Note: the PDK is modified. The flow below ran on IHP SG13G2 with a modified .lib file, in which the cells' delays, pin capacitances and power were randomly rescaled. The results are therefore not those of the original IHP SG13G2. The other PDK files (.lef, .gds, wire RC) are unchanged.

--- config.mk ---
export PLATFORM = ihp-sg13g2
export DESIGN_NAME = cpu_run_controller
export DESIGN_NICKNAME = d
export VERILOG_FILES = /design/src/rtl/cpu_run_controller_pkg.sv /design/src/rtl/cpu_run_controller_tick_gen.sv /design/src/rtl/cpu_run_controller.sv
export SDC_FILE = /design/constraint.sdc
export NUM_CORES = 1
export LEC_CHECK = 0
export ABC_AREA = 1
export BUFFER_PORTS_ARGS = -buffer_cell sg13g2_buf_1
export CELL_PAD_IN_SITES_DETAIL_PLACEMENT = 0
export CELL_PAD_IN_SITES_GLOBAL_PLACEMENT = 1
export CORE_MARGIN = 25
export CORE_UTILIZATION = 39
export CTS_BUF_LIST = sg13g2_buf_16
export CTS_CLUSTER_DIAMETER = 40
export DETAILED_ROUTE_END_ITERATION = 8
export GPL_ROUTABILITY_DRIVEN = 0
export LIB_FILES = /design/modified/sg13g2_stdcell_typ_1p20V_25C.lib
export PLACE_DENSITY = 0.91
export SLEW_MARGIN = 20
export SYNTH_ARGS = -nofsm -noshare
export SYNTH_HDL_FRONTEND = slang
export SYNTH_SLANG_ARGS = --single-unit
--- constraint.sdc ---
create_clock -name clk -period 2.8 [get_ports clk]
set_clock_uncertainty 0.2 [all_clocks]
set_input_delay 0.56 -clock clk [delete_from_list [all_inputs] [get_ports clk]]
set_output_delay 0.56 -clock clk [all_outputs]
set_load 0.01 [all_outputs]
--- src/rtl/cpu_run_controller_pkg.sv ---
// ---------------------------------------------------------------------------
// cpu_run_controller_pkg
//   Shared types and widths for the CPU run/halt/single-step sequencer.
//   State encodings: HALT=0, RUN=1, BRK=2.
// ---------------------------------------------------------------------------
package cpu_run_controller_pkg;

  typedef enum logic [1:0] {
    CTL_HALT = 2'd0,
    CTL_RUN  = 2'd1,
    CTL_BRK  = 2'd2
  } ctl_state_e;

  localparam int INST_CNT_W = 32;
  localparam int PC_W       = 32;

endpackage

--- src/rtl/cpu_run_controller_tick_gen.sv ---
// ---------------------------------------------------------------------------
// cpu_run_controller_tick_gen
//   Prescale divider for free-run mode. div_cnt counts 0..PRESCALE-1 and wraps.
//   tick is combinational and high while div_cnt==PRESCALE-1.
// Ports:
//   clk      in  system clock
//   reset_n  in  synchronous active-low reset (zeroes div_cnt)
//   clear    in  synchronous clear (zeroes div_cnt)
//   tick     out combinational, div_cnt==PRESCALE-1
// ---------------------------------------------------------------------------
module cpu_run_controller_tick_gen #(
  parameter int PRESCALE = 25_000_000,
  parameter int CNT_W    = 25
) (
  input  logic clk,
  input  logic reset_n,
  input  logic clear,
  output logic tick
);

  localparam logic [CNT_W-1:0] LAST = CNT_W'(PRESCALE - 1);

  logic [CNT_W-1:0] div_cnt;

  always_ff @(posedge clk) begin
    if (!reset_n || clear) begin
      div_cnt <= '0;
    end else if (div_cnt == LAST) begin
      div_cnt <= '0;
    end else begin
      div_cnt <= div_cnt + CNT_W'(1);
    end
  end

  assign tick = (div_cnt == LAST);

endmodule

--- src/rtl/cpu_run_controller.sv ---
// ---------------------------------------------------------------------------
// cpu_run_controller
//   Run/halt/single-step sequencer for the CPU core. Produces a one-cycle
//   cpu_en pulse per instruction, either from a step button edge or from a
//   prescaled free-run tick, and counts issued pulses.
//   Optional feature macro: CPU_BREAKPOINT_EN -- a free-run tick whose pc
//   matches an armed breakpoint is swallowed and the sequencer parks in BRK.
//   Without the macro BRK is unreachable and bp_hit is tied low; the port
//   list is the same in both builds.
// Ports:
//   clk       in   system clock
//   reset_n   in   synchronous active-low reset
//   run_sw    in   level, 1 = free-run requested
//   step_btn  in   debounced, each rising edge = one step
//   cnt_clr   in   synchronous clear of inst_cnt (beats an increment)
//   pc        in   current CPU program counter
//   bp_adrs   in   breakpoint address
//   bp_valid  in   breakpoint armed
//   cpu_en    out  registered 1-cycle enable pulse
//   running   out  registered, state==RUN
//   bp_hit    out  registered, state==BRK
//   inst_cnt  out  registered count of cpu_en pulses
// ---------------------------------------------------------------------------
module cpu_run_controller
  import cpu_run_controller_pkg::*;
#(
  parameter int PRESCALE = 25_000_000,
  parameter int CNT_W    = 25
) (
  input  logic                  clk,
  input  logic                  reset_n,
  input  logic                  run_sw,
  input  logic                  step_btn,
  input  logic                  cnt_clr,
  input  logic [PC_W-1:0]       pc,
  input  logic [PC_W-1:0]       bp_adrs,
  input  logic                  bp_valid,
  output logic                  cpu_en,
  output logic                  running,
  output logic                  bp_hit,
  output logic [INST_CNT_W-1:0] inst_cnt
);

  ctl_state_e state;
  ctl_state_e next_state;
  logic       next_en;
  logic       step_prev;
  logic       step_edge;
  logic       tick;
  logic       div_clear;
  logic       bp_match;

  // step_prev resets to 1 so a button held through reset is not an edge.
  assign step_edge = step_btn && !step_prev;

  // Divider only runs while we stay in RUN; any other cycle restarts it so
  // the first pulse after entering RUN lands exactly PRESCALE cycles later.
  assign div_clear = !((state == CTL_RUN) && run_sw);

  cpu_run_controller_tick_gen #(
    .PRESCALE (PRESCALE),
    .CNT_W    (CNT_W)
  ) u_tick_gen (
    .clk     (clk),
    .reset_n (reset_n),
    .clear   (div_clear),
    .tick    (tick)
  );

`ifdef CPU_BREAKPOINT_EN
  // pc is only looked at on a RUN tick, when cpu_en is low and pc is stable.
  assign bp_match = bp_valid && (pc == bp_adrs);
`else
  logic unused_bp;
  assign bp_match  = 1'b0;
  assign unused_bp = ^{pc, bp_adrs, bp_valid};
`endif

  always_comb begin
    next_state = state;
    next_en    = 1'b0;
    case (state)
      CTL_HALT: begin
        if (step_edge) begin
          next_en    = 1'b1;
          next_state = run_sw ? CTL_RUN : CTL_HALT;
        end else if (run_sw) begin
          next_state = CTL_RUN;
        end
      end
      CTL_RUN: begin
        // Dropping run_sw wins over a tick on the same edge.
        if (!run_sw) begin
          next_state = CTL_HALT;
        end else if (tick) begin
          if (bp_match) next_state = CTL_BRK;
          else          next_en    = 1'b1;
        end
      end
      CTL_BRK: begin
        // A step leaves BRK without re-checking the breakpoint.
        if (step_edge) begin
          next_en    = 1'b1;
          next_state = run_sw ? CTL_RUN : CTL_HALT;
        end else if (!run_sw) begin
          next_state = CTL_HALT;
        end
      end
      default: next_state = CTL_HALT;
    endcase
  end

  always_ff @(posedge clk) begin
    if (!reset_n) begin
      state     <= CTL_HALT;
      cpu_en    <= 1'b0;
      running   <= 1'b0;
      step_prev <= 1'b1;
      inst_cnt  <= '0;
    end else begin
      state     <= next_state;
      cpu_en    <= next_en;
      running   <= (next_state == CTL_RUN);
      step_prev <= step_btn;
      if (cnt_clr)     inst_cnt <= '0;
      else if (cpu_en) inst_cnt <= inst_cnt + INST_CNT_W'(1);
    end
  end

`ifdef CPU_BREAKPOINT_EN
  logic bp_hit_q;

  always_ff @(posedge clk) begin
    if (!reset_n) bp_hit_q <= 1'b0;
    else          bp_hit_q <= (next_state == CTL_BRK);
  end

  assign bp_hit = bp_hit_q;
`else
  assign bp_hit = 1'b0;
`endif

endmodule
--- ihp-sg13g2_excerpts/config.mk ---
# Excerpt of ihp-sg13g2/config.mk
# A value set with ?= is a default, which the design's own settings replace.
export DONT_USE_CELLS += \
sg13g2_lgcp_1 \
sg13g2_sighold \
sg13g2_slgcp_1 \
sg13g2_dfrbp_2
export MIN_ROUTING_LAYER    ?= Metal2
export MAX_ROUTING_LAYER    ?= Metal5
--- ihp-sg13g2_excerpts/tech.lef ---
# Excerpt of ihp-sg13g2/lef/sg13g2_tech.lef
LAYER Metal1
  TYPE ROUTING ;
  DIRECTION HORIZONTAL ;
  PITCH 0.42 ;
  WIDTH 0.16 ;
END Metal1
LAYER Metal2
  TYPE ROUTING ;
  DIRECTION VERTICAL ;
  PITCH 0.48 ;
  WIDTH 0.20 ;
END Metal2
LAYER Metal3
  TYPE ROUTING ;
  DIRECTION HORIZONTAL ;
  PITCH 0.42 ;
  WIDTH 0.20 ;
END Metal3
LAYER Metal4
  TYPE ROUTING ;
  DIRECTION VERTICAL ;
  PITCH 0.48 ;
  WIDTH 0.20 ;
END Metal4
LAYER Metal5
  TYPE ROUTING ;
  DIRECTION HORIZONTAL ;
  PITCH 0.42 ;
  WIDTH 0.20 ;
END Metal5
# Excerpt of ihp-sg13g2/lef/sg13g2_stdcell.lef
SITE CoreSite
  CLASS CORE ;
  SIZE 0.48 BY 3.78 ;
END CoreSite
--- ihp-sg13g2_excerpts/setRC.tcl ---
# Excerpt of ihp-sg13g2/setRC.tcl
# kohm/um and pF/um, for estimates until the routed wires are extracted.
set_layer_rc -layer Metal2 -resistance 2.53519E-03 -capacitance 1.69121E-04
set_layer_rc -layer Metal3 -resistance 1.54329E-03 -capacitance 1.82832E-04
set_layer_rc -layer Metal4 -resistance 6.31424E-04 -capacitance 1.66454E-04
set_layer_rc -layer Metal5 -resistance 6.84051E-04 -capacitance 8.57431E-05
set_wire_rc -signal -resistance 2.07259E-03 -capacitance 1.73072E-04
set_wire_rc -clock -resistance 2.48603E-03 -capacitance 1.44812E-04
--- ihp-sg13g2_excerpts/modified/cells.lib ---
/* modified .lib: these are not the original PDK's values */
/* Excerpt of the modified library that the flow read. Cells: for some kinds of gate, the type with
   the most total area after synthesis of the first run. Some cells of the worst setup path after
   layout of the first run are included. Some of that path's arcs have their delay table, with only
   the index points near the path's slews and loads. The other tables are samples, cut to their
   first index points. Everything else is left out. */
/* /design/modified/sg13g2_stdcell_typ_1p20V_25C.lib (modified) */
library (sg13g2_stdcell_typ_1p20V_25C) {
  delay_model : table_lookup;
  capacitive_load_unit (1,pf);
  leakage_power_unit : "1pW";
  time_unit : "1ns";
  voltage_unit : "1V";
  input_threshold_pct_fall : 50;
  input_threshold_pct_rise : 50;
  nom_voltage : 1.2;
  output_threshold_pct_fall : 50;
  output_threshold_pct_rise : 50;
  slew_lower_threshold_pct_fall : 20;
  slew_lower_threshold_pct_rise : 20;
  slew_upper_threshold_pct_fall : 80;
  slew_upper_threshold_pct_rise : 80;
  power_lut_template (POWER_7x7ds1) {
    variable_1 : input_transition_time;
    variable_2 : total_output_net_capacitance;
  }
  lu_table_template (TIMING_DELAY_7x7ds1) {
    variable_1 : input_net_transition;
    variable_2 : total_output_net_capacitance;
  }
  power_lut_template (passive_POWER_7x1ds1) {
    variable_1 : input_transition_time;
  }
  cell (sg13g2_a21oi_1) {
    area : 9.072;
    cell_leakage_power : 135.083;
    pin (Y) {
      direction : "output";
      function : "!((A1*A2)+B1)";
      timing () {
        related_pin : "A1";
        timing_sense : negative_unate;
        timing_type : combinational;
        cell_rise (TIMING_DELAY_7x7ds1) {
          index_1 ("0.0186, 0.0966");
          index_2 ("0.001, 0.0234, 0.039");
          values ( \
            "0.0661434, 0.251971, 0.378918", \
            "0.102433, 0.297738, 0.425283" \
          );
        }
      }
    }
    pin (A1) {
      direction : "input";
      capacitance : 0.00265225;
    }
    pin (A2) {
      direction : "input";
      capacitance : 0.00268355;
    }
    pin (B1) {
      direction : "input";
      capacitance : 0.0025329;
    }
  }
  cell (sg13g2_and3_1) {
    area : 12.7008;
    cell_leakage_power : 197.994;
    pin (X) {
      direction : "output";
      function : "(A*B*C)";
      timing () {
        related_pin : "A";
        timing_sense : positive_unate;
        timing_type : combinational;
        cell_rise (TIMING_DELAY_7x7ds1) {
          index_1 ("0.0186, 0.0966");
          index_2 ("0.001, 0.0234");
          values ( \
            "0.157326, 0.289639", \
            "0.212975, 0.346181" \
          );
        }
      }
    }
    pin (A) {
      direction : "input";
      capacitance : 0.00240893;
    }
    pin (B) {
      direction : "input";
      capacitance : 0.00238869;
    }
    pin (C) {
      direction : "input";
      capacitance : 0.00239636;
    }
  }
  cell (sg13g2_buf_1) {
    area : 7.2576;
    cell_leakage_power : 148.928;
    pin (X) {
      direction : "output";
      function : "A";
      timing () {
        related_pin : "A";
        timing_sense : positive_unate;
        timing_type : combinational;
        cell_rise (TIMING_DELAY_7x7ds1) {
          index_1 ("0.0966, 0.174, 0.3294");
          index_2 ("0.001, 0.0234");
          values ( \
            "0.117824, 0.211904", \
            "0.147379, 0.242506", \
            "0.188729, 0.28784" \
          );
        }
      }
    }
    pin (A) {
      direction : "input";
      capacitance : 0.00196915;
    }
  }
  cell (sg13g2_dfrbpq_1) {
    area : 48.9888;
    cell_leakage_power : 1123.14;
    pin (Q) {
      direction : "output";
      function : "IQ";
      timing () {
        related_pin : "CLK";
        timing_sense : non_unate;
        timing_type : rising_edge;
        cell_rise (TIMING_DELAY_7x7ds1) {
          index_1 ("0.0186, 0.0966, 0.174");
          index_2 ("0.001, 0.0234");
          values ( \
            "0.275109, 0.389939", \
            "0.341234, 0.457076", \
            "0.386412, 0.50204" \
          );
        }
      }
    }
    pin (CLK) {
      direction : "input";
      capacitance : 0.0026312;
      internal_power () {
        rise_power (passive_POWER_7x1ds1) {
          index_1 ("0.0186, 0.0966, 0.174");
          values ( \
            "0.0107154, 0.0103407, 0.0103663" \
          );
        }
      }
    }
    pin (D) {
      direction : "input";
      capacitance : 0.00134864;
    }
    pin (RESET_B) {
      direction : "input";
      capacitance : 0.00483233;
    }
    ff (IQ,IQN) {
      clear : "RESET_B'";
      clocked_on : "CLK";
      next_state : "D";
    }
  }
  cell (sg13g2_inv_1) {
    area : 5.4432;
    cell_leakage_power : 110.256;
    pin (Y) {
      direction : "output";
      function : "!(A)";
      timing () {
        related_pin : "A";
        timing_sense : negative_unate;
        timing_type : combinational;
        cell_rise (TIMING_DELAY_7x7ds1) {
          index_1 ("0.0966, 0.174");
          index_2 ("0.001, 0.0234, 0.039");
          values ( \
            "0.0557668, 0.178331, 0.241279", \
            "0.069243, 0.225442, 0.295732" \
          );
        }
      }
      internal_power () {
        related_pin : "A";
        rise_power (POWER_7x7ds1) {
          index_1 ("0.0186, 0.0966");
          index_2 ("0.001, 0.0234");
          values ( \
            "0.0020498, 0.00263592", \
            "0.00204919, 0.00230965" \
          );
        }
      }
    }
    pin (A) {
      direction : "input";
      capacitance : 0.00275275;
    }
  }
  cell (sg13g2_nand2_1) {
    area : 7.2576;
    cell_leakage_power : 92.62;
    pin (Y) {
      direction : "output";
      function : "!(A*B)";
      timing () {
        related_pin : "A";
        timing_sense : negative_unate;
        timing_type : combinational;
        cell_fall (TIMING_DELAY_7x7ds1) {
          index_1 ("0.0966, 0.174, 0.3294");
          index_2 ("0.001, 0.0234, 0.039");
          values ( \
            "0.0587536, 0.183815, 0.255496", \
            "0.0730077, 0.22333, 0.299911", \
            "0.0925007, 0.285442, 0.375282" \
          );
        }
      }
    }
    pin (A) {
      direction : "input";
      capacitance : 0.00239532;
    }
    pin (B) {
      direction : "input";
      capacitance : 0.00247184;
    }
  }
  cell (sg13g2_nor2_1) {
    area : 7.2576;
    cell_leakage_power : 145.945;
    pin (Y) {
      direction : "output";
      function : "!(A+B)";
      internal_power () {
        related_pin : "B";
        rise_power (POWER_7x7ds1) {
          index_1 ("0.0186, 0.0966, 0.174");
          index_2 ("0.001, 0.0234");
          values ( \
            "0.00231879, 0.0027525", \
            "0.0022322, 0.00248956", \
            "0.00239216, 0.0024666" \
          );
        }
      }
    }
    pin (A) {
      direction : "input";
      capacitance : 0.00228051;
    }
    pin (B) {
      direction : "input";
      capacitance : 0.00218929;
    }
  }
  cell (sg13g2_nor3_2) {
    area : 16.3296;
    pin (Y) {
      direction : "output";
      function : "!(A+B+C)";
      timing () {
        related_pin : "B";
        timing_sense : negative_unate;
        timing_type : combinational;
        cell_rise (TIMING_DELAY_7x7ds1) {
          index_1 ("0.174, 0.3294, 0.6408");
          index_2 ("0.001, 0.0468");
          values ( \
            "0.125604, 0.392857", \
            "0.147399, 0.453358", \
            "0.1748, 0.555482" \
          );
        }
      }
    }
    pin (A) {
      direction : "input";
      capacitance : 0.00431977;
    }
    pin (B) {
      direction : "input";
      capacitance : 0.00431385;
    }
    pin (C) {
      direction : "input";
      capacitance : 0.00417889;
    }
  }
  cell (sg13g2_o21ai_1) {
    area : 9.072;
    cell_leakage_power : 193.759;
    pin (Y) {
      direction : "output";
      function : "!((A1+A2)*B1)";
      timing () {
        related_pin : "A1";
        timing_sense : negative_unate;
        timing_type : combinational;
        cell_rise (TIMING_DELAY_7x7ds1) {
          index_1 ("0.0186, 0.0966");
          index_2 ("0.001, 0.0234");
          values ( \
            "0.0802098, 0.268352", \
            "0.114418, 0.307238" \
          );
        }
      }
    }
    pin (A1) {
      direction : "input";
      capacitance : 0.00232637;
    }
    pin (A2) {
      direction : "input";
      capacitance : 0.00230501;
    }
    pin (B1) {
      direction : "input";
      capacitance : 0.00221464;
    }
  }
  cell (sg13g2_tiehi) {
    area : 7.2576;
    cell_leakage_power : 95.8091;
    pin (L_HI) {
      direction : "output";
      function : "1";
    }
  }
  cell (sg13g2_xor2_1) {
    area : 14.5152;
    cell_leakage_power : 206.995;
    pin (X) {
      direction : "output";
      function : "(A^B)";
      timing () {
        related_pin : "A";
        timing_sense : non_unate;
        timing_type : combinational;
        cell_rise (TIMING_DELAY_7x7ds1) {
          index_1 ("0.0186, 0.0966");
          index_2 ("0.001, 0.0234, 0.039");
          values ( \
            "0.0781058, 0.253587, 0.373774", \
            "0.116162, 0.29761, 0.418188" \
          );
        }
      }
    }
    pin (A) {
      direction : "input";
      capacitance : 0.00528565;
    }
    pin (B) {
      direction : "input";
      capacitance : 0.00472476;
    }
  }
}
Results with the modified .lib:
# Yosys cells after proc, flatten, opt, wreduce, memory -nomap -nowiden
# Index checks and enable logic that the tools add are counted.
dict set report totals {
  ff_bits 62
  in_bits 70
  output_inout_bits 35
}
dict set report op_classes {
  addsub 2
  eq_ne 4
  n_mux 10
  bitwise 1
  reduce_logical 10
}
# op count
set op_table {}
lappend op_table {{$add A32 B1 Y32 const B} 1}
lappend op_table {{$add A25 B1 Y25 const B} 1}
lappend op_table {{$eq A25 B25 Y1 const B} 1}
lappend op_table {{$mux W2} 4}
lappend op_table {{$pmux W2 S3} 1}
lappend op_table {{$reduce_or A2 Y1} 3}
lappend op_table {{$eq A2 B1 Y1 const B} 2}
lappend op_table {{$mux W1} 4}
lappend op_table {{$logic_not A1 Y1} 3}
lappend op_table {{$eq A2 B2 Y1 const B} 1}
lappend op_table {{$logic_and A1 B1 Y1} 2}
lappend op_table {{$logic_not A2 Y1} 1}
lappend op_table {{$pmux W1 S2} 1}
lappend op_table {{$logic_or A1 B1 Y1} 1}
lappend op_table {{$not A1 Y1} 1}

# Longest topological paths before layout
# Gate-level depths: netlist of the first run.
dict set report logic_depth {
  depth_word 5
  mapped_depth 15
  depth_no_buf 15
}

# Modules after synthesis
# From an unflattened synthesis of the first run, not the netlist that was laid out.
dict set report hier_totals {
  cells_unflattened 332
  hier_area_um2 5245.4
}
# mod instances cells_per_inst area_each_um2 seq_area_each_um2
set modules_own_cells {}
lappend modules_own_cells {cpu_run_controller 1 189 2981.1 1763.6}
lappend modules_own_cells {cpu_run_controller_tick_gen 1 143 2264.4 1224.7}

# Worst setup path after synthesis of the first run
# OpenSTA, ideal clock, no wires.
dict set report synth_path {
  path_type {register to register}
  startpoint {reg cpu_en}
  endpoint {reg inst_cnt[27]}
  arrival_ns 1.790
  required_ns 2.382
  slack_ns 0.592
  path_stages_with_launch 11
  synth_period_minus_slack_ns 2.208
  cell_sequence {dfrbpq_1 nor2b_2 nand4_1 nor3_2 nand4_1 nor3_2 nand4_1 nor3_2 nor2b_1 nor2_1 nor2_1}
}
# element line_no
set synth_rtl {}
lappend synth_rtl {{start: declaration} cpu_run_controller.sv:38} ;# output logic cpu_en,
lappend synth_rtl {{start signal: assignment} cpu_run_controller.sv:122} ;# cpu_en <= next_en;
lappend synth_rtl {{end signal: assignment} cpu_run_controller.sv:126} ;# else if (cpu_en) inst_cnt <= inst_cnt + INST_CNT_W'(1);
lappend synth_rtl {{end: declaration} cpu_run_controller.sv:41} ;# output logic [INST_CNT_W-1:0] inst_cnt

# Worst setup path in the final report of the first run
dict set report layout_path {
  startpoint {reg inst_cnt[2]}
  endpoint {reg inst_cnt[28]}
}
dict set report layout_between {
  elab_chain_cells 1
}
# element line_no
set layout_rtl {}
lappend layout_rtl {{$add A32 B1 Y32} cpu_run_controller.sv:126}
# No other way between the ends.
# A chain may end at the register's enable or synchronous reset.

# The excerpt's cells in the synthesized netlist of the first run
# lib_cell count area_um2
set synth_cell_usage {}
lappend synth_cell_usage {dfrbpq_1 61 2988.3}
lappend synth_cell_usage {nor2_1 61 442.7}
lappend synth_cell_usage {inv_1 63 342.9}
lappend synth_cell_usage {nand2_1 27 196.0}
lappend synth_cell_usage {a21oi_1 11 99.8}
lappend synth_cell_usage {nor3_2 6 98.0}
lappend synth_cell_usage {o21ai_1 10 90.7}
lappend synth_cell_usage {and3_1 3 38.1}
lappend synth_cell_usage {buf_1 5 36.3}
lappend synth_cell_usage {xor2_1 1 14.5}
lappend synth_cell_usage {tiehi 1 7.3}
lappend synth_cell_usage {{types not in the excerpt (12)} 100 979.8}
lappend synth_cell_usage {total 349 5334.3}

# Slew, load and delay along the final worst setup path of the first run
# Loads are pin plus wire capacitance. Wire resistance can move a delay away from a plain table lookup.
dict set report layout_launch {
  path_type {register to register}
  launch_clock_arrival_ns 0.2960
}
# lib_cell pins edges wire_delay_in_ns input_slew_ns fanout load_cap_pF arc_delay_ns
set layout_path_arcs {}
lappend layout_path_arcs {dfrbpq_1 {CLK to Q} {rise to rise} 0.0000 0.0328 4 0.0154 0.3612}
lappend layout_path_arcs {nand2_1 {A to Y} {rise to fall} 0.0002 0.1248 3 0.0124 0.1323}
lappend layout_path_arcs {inv_1 {A to Y} {fall to rise} 0.0001 0.1070 1 0.0035 0.0720}
lappend layout_path_arcs {nand4_1 {C to Y} {rise to fall} 0.0000 0.0550 3 0.0129 0.2075}
lappend layout_path_arcs {nor3_2 {B to Y} {fall to rise} 0.0001 0.1960 3 0.0095 0.1790}
lappend layout_path_arcs {nand4_1 {D to Y} {rise to fall} 0.0001 0.1334 2 0.0100 0.2118}
lappend layout_path_arcs {nor3_2 {A to Y} {fall to rise} 0.0001 0.1674 4 0.0144 0.2064}
lappend layout_path_arcs {nand4_1 {A to Y} {rise to fall} 0.0002 0.1548 3 0.0172 0.2664}
lappend layout_path_arcs {nor3_2 {B to Y} {fall to rise} 0.0003 0.2575 5 0.0147 0.2235}
lappend layout_path_arcs {buf_1 {A to X} {rise to rise} 0.0001 0.1765 1 0.0044 0.1623}
lappend layout_path_arcs {nand4_1 {A to Y} {rise to fall} 0.0000 0.0474 1 0.0032 0.0944}
lappend layout_path_arcs {nand2_1 {A to Y} {fall to rise} 0.0000 0.0991 1 0.0034 0.0590}
lappend layout_path_arcs {nor2b_1 {A to Y} {rise to fall} 0.0000 0.0516 1 0.0043 0.0486}
dict set report layout_path_end {
  arrival_ns 2.5217
  required_ns 2.7009
  slack_ns 0.1792
}

Results with the modified .lib:
==> results of run 1 <==
## worst max path at each step
stage | startpoint | to | depth (start not counted)
2_1_floorplan | cpu_en | inst_cnt[27] | 10
3_3_place_gp | inst_cnt[0] | inst_cnt[27] | 11
3_5_place_dp | inst_cnt[4] | inst_cnt[27] | 11
4_1_cts | inst_cnt[0] | inst_cnt[27] | 11
5_1_grt | inst_cnt[3] | inst_cnt[28] | 12
6_report | inst_cnt[2] | inst_cnt[28] | 12
## flip-flops by register name, indices dropped and copies added (netlist names)
| name | flops |
|---|---|
| inst_cnt | 32 |
| u_tick_gen.div_cnt | 25 |
| cpu_en | 1 |
| running | 1 |
| state | 1 |
| step_prev | 1 |
## what timing repair did
item,CTS,global route
setup buffers,0,14
hold endpoints to repair,0,0
gates resized for setup,0,2
endpoints found under the setup margin,0,5
hold buffers,0,0
## metrics by stage
step,setup TNS (ns),power (mW),util (%),hold slack (ns),setup WS [ns]
5_1_grt,-0.07577,2.652,52.84,0.3133,-0.03988
3_3_place_gp,0,1.179,46.06,0.2525,0.2926
2_1_floorplan,0,1.173,-,0.2365,0.5917
4_1_cts,0,2.604,52.04,0.2974,0.2307
6_report,0,2.586,52.84,0.2793,0.1792
3_5_place_dp,0,1.180,46.06,0.2793,0.2414
## cell usage in the layout, fill, tap and decap left out
master	count
xor2_1	1
tiehi	61
and2_1	1
nor3_2	6
dfrbpq_1	59
dfrbpq_2	2
nor4_2	2
nor2_2	2
nor2_1	61
nand2_2	2
o21ai_1	10
nor4_1	3
a21oi_1	11
nand2_1	27
inv_1	66
nor2b_1	11
nand4_1	14
nand3_1	12
nor2b_2	3
nor3_1	47
buf_1	60
and3_1	3
tielo	1
buf_16	17
nand2b_1	2
## power breakdown
part           internal (mW)  switching [mW]
sequential              1.14        0.000889
combinational        0.00565          0.0187
clock                   1.12           0.295
total                   2.27           0.315
## worst register-to-register path: stages, from the launching register on
cell and delay, ns:
dfrbpq_1 0.36, nand2_1 0.13, inv_1 0.07, nand4_1 0.21
nor3_2 0.18, nand4_1 0.21, nor3_2 0.21, nand4_1 0.27
nor3_2 0.22, buf_1 0.16, nand4_1 0.09, nand2_1 0.06
nor2b_1 0.05
## layout make-up
cell class                 count  share of cell area (%)
timing repair buffer          60                   6.257
multi-input combinational    218                   28.05
tie                           62                   6.465
clock inverter                 3                  0.2346
sequential                    61                   42.99
inverter                      63                   4.927
clock buffer                  17                   11.08
## logic make-up after synthesis
logic type / Yosys count / synth area share, %
AND/OR/NAND/NOR: 196 / 32.76
other: 2 / 0.2721
XOR/XNOR: 1 / 0.2721
AO/OA/AOI/OAI: 21 / 3.571
buffers and inverters: 68 / 7.109
flip-flops: 61 / 56.02
## synthesized netlist by cell type (5+ instances only)
master and instances:
a21oi_1 11, nor3_1 47, nor3_2 6, inv_1 63
nor2b_1 11, o21ai_1 10, dfrbpq_1 61, nand3_1 12
buf_1 5, nand2_1 27, nor2_1 61, nand4_1 14
## metal layers
metal   global-route usage (%)  vias to the layer above  part of all wire [%]
Metal1                       -                     1382                     -
Metal3                   7.008                       20                    41
Metal2                   11.93                      986                    58
Metal5                       0                        -                     0
Metal4                       0                        0                  0.92
==> impl_metrics.py, run 1 <==
metrics = {
    "place": {
        "io_buffers": 38,
        "place_area_mm2": 0.006067,
        "dp_hpwl_um": 6781,
        "numPlacedInstances": 450,
    },
    "floorplan": {
        "core_area_mm2": 0.01317,
        "dieArea_mm2": 0.02787,
        "fp.dieW_um": 167.0,
        "initial_core_util_pct": 40.50,
        "tap_cells": 0,
        "die_h_um": 167.0,
        "row_count": 30,
        "ios": 105,
    },
    "global_route": {
        "grt_pass1_wl_um": 14730,
        "antenna_found_initial": 0,
        "grt_use_total_pct": 4.598,
        "overflow": 0,
        "grt_pass1_vias": 2464,
        "grt_max_degree": 17,
    },
    "hold_path": {
        "min_path_cells": 1,
        "min_from": "u_tick_gen.div_cnt[0]",
        "hold_class": "reg2reg",
        "holdPathEnd": "u_tick_gen.div_cnt[0]",
    },
    "setup_path": {
        "path_class": "reg2reg",
        "r2r.worst_path.cells": 12,
        "crit_path_frequent_cell": "nand4_1",
        "cp.buffers_inverters": 2,
        "worstSetupStartpointType": "flip-flop",
        "crit_chain": "nand2_1, inv_1, nand4_1, nor3_2, nand4_1, nor3_2, nand4_1, nor3_2, buf_1, nand4_1, nand2_1, nor2b_1",
        "r2r_setup_slack_ns": 0.18,
        "endpoint_kind": "flip-flop",
        "r2r-end": "inst_cnt[28]",
        "crit_path_max_incr_delay_ns": 0.36,
        "cp_top_family": "simple AND/OR/NAND/NOR gates",
        "r2r_start": "inst_cnt[2]",
        "worst-path-max-fanout": 5,
        "slowest_stage": "dfrbpq_1",
        "cp.required_ns": 2.70,
        "arrival_ns": 2.52,
    },
    "cells_and_area": {
        "diodes": 0,
        "regArea_mm2": 0.002992,
        "instances_no_fill": 484,
        "finalNetCount": 553,
        "multi_input_area_mm2": 0.001952,
        "syn_to_final_growth_pct": 30.48,
        "final_area_mm2": 0.006960,
        "drive_above_1_share_pct": 7.025,
        "n_fill_cell": 755,
    },
    "cts": {
        "cts_buffers": 17,
        "clkLatencyLatePin_ns": 0.30,
        "cts_tree": "done",
        "clock-sinks": 61,
        "cts_root_buffer": "buf_16",
        "cts_max_level": 4,
        "cts.path.max_buffers": 2,
        "path_clk_slew_ns": 0.03,
    },
    "synth": {
        "yosysSeqAreaShare_pct": 56.02,
        "ys_warn_count": 1,
        "yosys-top-cells-area": "dfrbpq_1 56%, nor2_1 8.3%, nor3_1 8.0%",
        "avgSynthCellArea_um2": 15.28,
        "syn-cell-area_mm2": 0.005334,
        "synth_cell_type_count": 23,
        "yosys.area.top_type_share_pct": 56.02,
        "synth_ff_type": "dfrbpq_1",
        "syn_inst": 349,
        "synth_area_leader_cell": "dfrbpq_1",
        "ys_ff_latch": 61,
    },
    "drt": {
        "first_pass_iters": 4,
        "detail_route.wirelength_um": 8903,
        "viasPerCell": 4.934,
        "drc": 0,
        "wl_metal2_um": 5143,
        "drtIter0Drc": 112,
        "wl_per_cell_um": 18.39,
        "ant_nets": 0,
        "wl_metal4_um": 82,
        "num_vias": 2388,
        "wl_metal3_um": 3677,
    },
    "status": {
        "status": "complete, but fails checks",
        "violations": "fanout limit",
    },
    "timing": {
        "max_slew_margin_pct": 87.27,
        "period_share_pct": 93.60,
        "final-hold-violation-count": 0,
        "drv_fanout": 1,
        "max_freq_mhz": 381.6,
        "slew_viol_final": 0,
        "worst_pin_slew_ns": 0.3191,
        "period_needed_ns": 2.621,
        "setup_viol": 0,
    },
    "flow_run": {
        "drv_cap": 0,
    },
    "power": {
        "ir_drop_mv": 3.143,
        "p_leak_nw": 701.1,
        "power_density_mw_per_mm2": 371.5,
    },
}
Note: power is estimated with default switching activity, not from simulation.
==> inputs of run 2 (changes only) <==
--- a/config.mk
+++ b/config.mk
@@ -5,18 +5,17 @@
 export SDC_FILE = /design/constraint.sdc
 export NUM_CORES = 1
 export LEC_CHECK = 0
-export ABC_AREA = 1
 export BUFFER_PORTS_ARGS = -buffer_cell sg13g2_buf_1
 export CELL_PAD_IN_SITES_DETAIL_PLACEMENT = 0
 export CELL_PAD_IN_SITES_GLOBAL_PLACEMENT = 1
 export CORE_MARGIN = 25
-export CORE_UTILIZATION = 39
+export CORE_UTILIZATION = 42
 export CTS_BUF_LIST = sg13g2_buf_16
 export CTS_CLUSTER_DIAMETER = 40
 export DETAILED_ROUTE_END_ITERATION = 8
 export GPL_ROUTABILITY_DRIVEN = 0
 export LIB_FILES = /design/modified/sg13g2_stdcell_typ_1p20V_25C.lib
-export PLACE_DENSITY = 0.91
+export PLACE_DENSITY = 0.92
 export SLEW_MARGIN = 20
 export SYNTH_ARGS = -nofsm -noshare
 export SYNTH_HDL_FRONTEND = slang
Results with the modified .lib:
==> run 2 against run 1 <==
The run still ends with fanout limit unresolved. Via count up 12%. Critical path depth down 7. Flip-flop and latch count stayed put. Global-route usage increased by 0.41 points. Die area rose by 2.4%. Final area rose by 6.3%. Critical endpoint is now inst_cnt[30].
==> impl_metrics.py, run 2 <==
metrics = {
    "status": {
        "status": "complete, but fails checks",
        "violations": "fanout limit",
    },
    "setup_path": {
        "worstSetupStartpointType": "flip-flop",
        "r2r.worst_path.cells": 5,
        "endpoint_kind": "flip-flop",
        "r2r_start": "inst_cnt[3]",
        "slowest_stage": "and4_2",
        "crit_path_max_incr_delay_ns": 0.42,
        "crit_chain": "and4_2, nand4_1, buf_1, nor4_1, mux2_1",
        "cp.required_ns": 2.67,
        "path_class": "reg2reg",
        "cp_top_family": "simple AND/OR/NAND/NOR gates",
        "cp.buffers_inverters": 1,
        "arrival_ns": 2.28,
        "r2r-end": "inst_cnt[30]",
        "r2r_setup_slack_ns": 0.39,
        "worst-path-max-fanout": 8,
    },
    "timing": {
        "max_slew_margin_pct": 83.91,
        "setup_viol": 0,
        "tns_ns": 0,
        "grt_setup_unrepaired": "false",
        "period_needed_ns": 2.406,
        "max_freq_mhz": 415.6,
        "slew_viol_final": 0,
        "period_share_pct": 85.93,
        "final-hold-violation-count": 0,
        "worst_pin_slew_ns": 0.4034,
        "drv_fanout": 1,
    },
    "synth": {
        "syn_inst": 340,
        "synth_most_common_cell": "dfrbpq_1",
        "yosysSeqAreaShare_pct": 50.26,
        "yosys-top-cells-count": "61 x dfrbpq_1, 33 x nor2_1, 21 x nor3_1",
        "synth_ff_type": "dfrbpq_1",
        "ys_warn_count": 1,
        "synth_area_leader_cell": "dfrbpq_1",
        "ys_ff_latch": 61,
        "syn-cell-area_mm2": 0.005946,
        "yosys.area.top_type_share_pct": 50.26,
        "synth_cell_type_count": 32,
        "avgSynthCellArea_um2": 17.49,
        "yosys-top-cells-area": "dfrbpq_1 50%, mux2_1 4.6%, nor2_1 4.0%",
    },
    "cts": {
        "cts_buffers": 17,
        "ctsHoldBuffers": 0,
        "path_clk_slew_ns": 0.03,
        "cts_tree": "done",
        "cts_resized": 0,
        "cts.path.max_buffers": 2,
        "clkLatencyLatePin_ns": 0.30,
        "cts_max_level": 4,
        "cts_root_buffer": "buf_16",
        "cts_setup_buffers": 0,
        "clock-sinks": 61,
    },
    "floorplan": {
        "dieArea_mm2": 0.02855,
        "ios": 105,
        "row_count": 31,
        "die_h_um": 169.0,
        "initial_core_util_pct": 42.97,
        "fp.dieW_um": 169.0,
        "tap_cells": 0,
        "core_area_mm2": 0.01384,
    },
    "hold_path": {
        "min_from": "state[1]",
        "min_path_cells": 1,
        "holdPathEnd": "running",
        "hold_class": "reg2reg",
    },
    "power": {
        "ir_drop_mv": 8.733,
        "p_leak_nw": 733.8,
        "power_density_mw_per_mm2": 349.3,
        "power_mw": 2.584,
    },
    "global_route": {
        "grt_pass1_wl_um": 16210,
        "grt_max_degree": 17,
        "grt_use_total_pct": 5.012,
        "antenna_found_initial": 0,
        "overflow": 0,
        "grt_pass1_vias": 2593,
    },
    "cells_and_area": {
        "top_regs": "inst_cnt x32, u_tick_gen.div_cnt x25",
        "largest_reg_flops": 32,
        "final_area_mm2": 0.007397,
        "drive_above_1_share_pct": 5.447,
        "finalNetCount": 528,
        "syn_to_final_growth_pct": 24.41,
        "n_fill_cell": 746,
        "regMostFlops": "inst_cnt",
        "diodes": 0,
        "utilization_pct": 53.46,
        "mostFrequentLayoutCells": "61 x dfrbpq_1, 61 x tiehi, 58 x buf_1, 33 x nor2_1, 21 x nor3_1",
    },
    "drt": {
        "wl_metal3_um": 4275,
        "wl_metal2_um": 5501,
        "drtIter0Drc": 158,
        "ant_nets": 0,
        "detail_route.wirelength_um": 10160,
        "first_pass_iters": 5,
        "drc": 0,
        "viasPerCell": 5.837,
        "wl_per_cell_um": 22.14,
        "num_vias": 2679,
        "wl_metal4_um": 354,
    },
    "flow_run": {
        "drv_cap": 0,
    },
    "place": {
        "dp_hpwl_um": 7682,
        "place_area_mm2": 0.006610,
        "io_buffers": 38,
    },
}
-- run 2: logic make-up after synthesis --
logic type             Yosys count  synth area share (%)
AND/OR/NAND/NOR                168                 27.95
XOR/XNOR                        25                 6.103
buffers and inverters           35                 4.760
flip-flops                      61                 50.26
AO/OA/AOI/OAI                   34                 6.103
multiplexers                    15                 4.577
other                            2                0.2441
-- run 2: stage by stage --
stage	hold slack, ns	std cells	worst slack, ns
final	0.3046	459	0.3939
after global routing	0.3198	459	0.2274
after CTS	0.3060	459	0.3937
after global placement	0.2437	439	0.4448
after detailed placement	0.2919	439	0.4238
after floorplan	0.2300	400	0.6802
-- run 2: worst max-delay path by stage --
stage / end / from / cells past startpoint / slack (ns)
CTS: inst_cnt[22] / inst_cnt[3] / 5 / 0.39
detailed placement: inst_cnt[29] / inst_cnt[3] / 5 / 0.42
global route: u_tick_gen.div_cnt[19] / u_tick_gen.div_cnt[0] / 5 / 0.23
global placement: inst_cnt[29] / inst_cnt[4] / 5 / 0.44
finish: inst_cnt[30] / inst_cnt[3] / 5 / 0.39
floorplan: inst_cnt[28] / cpu_en / 7 / 0.68
-- run 2: routing by layer --
layer	GRT usage (%)	vias to the layer above	share of wire [%]
Metal3	7.289	59	42
Metal1	-	1433	-
Metal2	13.48	1181	54
Metal5	0	-	0.28
Metal4	0	6	3.5
-- run 2: power by group --
| part | internal [mW] | total, mW | switching [mW] |
|---|---|---|---|
| Sequential | 1.14 | 1.14 | 0.00124 |
| Combinational | 0.00713 | 0.0282 | 0.0211 |
| Clock | 1.12 | 1.41 | 0.289 |
-- run 2: cell type report --
class	instances	area, um^2	area share (%)
Clock inverter	3	16.33	0.2208
Tie cell	62	450.0	6.083
Timing Repair Buffer	59	430.0	5.813
Multi-Input combinational cell	242	2660	35.96
Clock buffer	17	771.1	10.42
Sequential cell	61	2988	40.40
Inverter	15	81.65	1.104
==> inputs of run 3 (changes only) <==
--- a/config.mk
+++ b/config.mk
@@ -6,16 +6,16 @@
 export NUM_CORES = 1
 export LEC_CHECK = 0
 export BUFFER_PORTS_ARGS = -buffer_cell sg13g2_buf_1
-export CELL_PAD_IN_SITES_DETAIL_PLACEMENT = 0
-export CELL_PAD_IN_SITES_GLOBAL_PLACEMENT = 1
+export CELL_PAD_IN_SITES_DETAIL_PLACEMENT = 1
+export CELL_PAD_IN_SITES_GLOBAL_PLACEMENT = 2
 export CORE_MARGIN = 25
-export CORE_UTILIZATION = 42
+export CORE_UTILIZATION = 34
 export CTS_BUF_LIST = sg13g2_buf_16
 export CTS_CLUSTER_DIAMETER = 40
 export DETAILED_ROUTE_END_ITERATION = 8
 export GPL_ROUTABILITY_DRIVEN = 0
 export LIB_FILES = /design/modified/sg13g2_stdcell_typ_1p20V_25C.lib
-export PLACE_DENSITY = 0.92
+export PLACE_DENSITY = 0.91
 export SLEW_MARGIN = 20
 export SYNTH_ARGS = -nofsm -noshare
 export SYNTH_HDL_FRONTEND = slang
Results with the modified .lib:
==> run 3 against run 2 <==
The run still ends with fanout limit unresolved. Count of clock-buffer cells in the layout stayed put. Combinational power hardly changed. Power increased by 0.37%. Critical endpoint is now inst_cnt[27]. Critical path type unchanged.
==> impl_metrics.py, run 3 (same netlist as run 2, synthesis figures left out) <==
metrics = {
    "floorplan": {
        "core_area_mm2": 0.01690,
        "dieArea_mm2": 0.03321,
        "fp.dieW_um": 182.2,
        "initial_core_util_pct": 35.18,
        "tap_cells": 0,
        "ios": 105,
        "row_count": 34,
        "die_h_um": 182.2,
    },
    "place": {
        "dp_hpwl_um": 8460,
        "io_buffers": 38,
        "place_area_mm2": 0.006603,
        "dp_slack_ns": 0.2019,
    },
    "timing": {
        "max_freq_mhz": 412.9,
        "finalWorstSetupSlack_ns": 0.3781,
        "slew_viol_final": 0,
        "worst_pin_slew_ns": 0.3254,
        "final-hold-violation-count": 0,
        "whs_ns": 0.2890,
        "setup_viol": 0,
        "grt_setup_unrepaired": "false",
        "tns_ns": 0,
        "max_slew_margin_pct": 87.02,
        "period_share_pct": 86.49,
        "drv_fanout": 1,
        "period_needed_ns": 2.422,
    },
    "cells_and_area": {
        "drive_above_1_share_pct": 5.640,
        "regMostFlops": "inst_cnt",
        "finalNetCount": 530,
        "syn_to_final_growth_pct": 24.69,
        "largest_reg_flops": 32,
        "top_regs": "inst_cnt x32, u_tick_gen.div_cnt x25",
        "diodes": 0,
        "final_area_mm2": 0.007414,
        "n_fill_cell": 1158,
        "mostFrequentLayoutCells": "61 x dfrbpq_1, 61 x tiehi, 59 x buf_1, 33 x nor2_1, 21 x nor3_1",
    },
    "cts": {
        "cts_root_buffer": "buf_16",
        "cts_max_level": 4,
        "clkLatencyLatePin_ns": 0.30,
        "cts_setup_buffers": 0,
        "cts_tree": "done",
        "cts.path.max_buffers": 2,
        "path_clk_slew_ns": 0.03,
        "cts_resized": 0,
        "ctsHoldBuffers": 0,
        "clock-sinks": 61,
        "cts_buffers": 17,
    },
    "drt": {
        "drc": 0,
        "ant_nets": 0,
        "wl_per_cell_um": 24.24,
        "first_pass_iters": 4,
        "viasPerCell": 5.722,
        "detail_route.wirelength_um": 11180,
        "num_vias": 2638,
        "drtIter0Drc": 134,
    },
    "setup_path": {
        "cp.buffers_inverters": 2,
        "endpoint_kind": "flip-flop",
        "cp.required_ns": 2.67,
        "worstSetupStartpointType": "flip-flop",
        "cp_top_family": "simple AND/OR/NAND/NOR gates",
        "r2r_setup_slack_ns": 0.38,
        "crit_chain": "and4_2, nand4_1, buf_2, buf_1, nor4_1, mux2_1",
        "slowest_stage": "and4_2",
        "path_class": "reg2reg",
        "startpoint": "inst_cnt[3]",
        "worst-path-max-fanout": 6,
        "r2r-end": "inst_cnt[27]",
        "r2r.worst_path.cells": 6,
        "crit_path_max_incr_delay_ns": 0.45,
        "arrival_ns": 2.30,
        "r2r_start": "inst_cnt[3]",
    },
    "power": {
        "p_leak_nw": 969.1,
        "ir_drop_mv": 3.178,
        "power_density_mw_per_mm2": 349.8,
    },
    "global_route": {
        "grt_max_degree": 17,
        "grt_use_total_pct": 4.816,
        "grt_pass1_wl_um": 18520,
        "grt_pass1_vias": 2913,
        "overflow": 0,
        "antenna_found_initial": 0,
    },
    "hold_path": {
        "holdPathEnd": "running",
        "min_path_cells": 1,
        "hold_class": "reg2reg",
        "min_from": "state[1]",
    },
    "status": {
        "status": "complete, but fails checks",
        "violations": "fanout limit",
    },
    "flow_run": {
        "drv_cap": 0,
    },
}
[run 3: cell types whose count changed in the layout (fill, tap and decap cells not counted)]
cell	delta
buf_1	+1
buf_2	+1
[run 3: layout make-up]
type | instances | area [um^2] | area share [%]
sequential | 61 | 2988 | 40.31
multi-input combinational | 242 | 2660 | 35.88
clock buffer | 17 | 771.1 | 10.40
tie | 62 | 450.0 | 6.070
timing repair buffer | 61 | 446.3 | 6.021
inverter | 15 | 81.65 | 1.101
clock inverter | 3 | 16.33 | 0.2203
[run 3: report_power, final]
| part | internal [mW] | total [mW] | switching, mW |
|---|---|---|---|
| logic | 0.00708 | 0.0284 | 0.0213 |
| clock network | 1.12 | 1.42 | 0.298 |
| registers | 1.14 | 1.14 | 0.00115 |
| total | 2.27 | 2.59 | 0.321 |
[run 3: how the worst max path moves through the flow]
stage / to / slack, ns / cells past startpoint
after global placement: inst_cnt[27] / 0.26 / 5
after global routing: inst_cnt[27] / 0.19 / 6
after CTS: inst_cnt[27] / 0.11 / 5
after floorplan: inst_cnt[28] / 0.68 / 7
final: inst_cnt[27] / 0.38 / 6
after detailed placement: inst_cnt[27] / 0.20 / 5
[run 3: routing by layer]
layer | track usage [%] | wire length [um] | vias up
Metal3 | 7.211 | 4644 | 25
Metal4 | 0 | 103 | 0
Metal2 | 12.66 | 6427 | 1172
Metal5 | 0 | 0 | -
Metal1 | - | - | 1441
[run 3: stage by stage]
step / util (%) / total power, mW / instances
2_1_floorplan: - / 1.176 / 400
4_1_cts: 43.72 / 2.611 / 458
3_5_place_dp: 39.06 / 1.184 / 438
5_1_grt: 43.86 / 2.659 / 461
6_report: 43.86 / 2.594 / 461
3_3_place_gp: 39.06 / 1.184 / 438
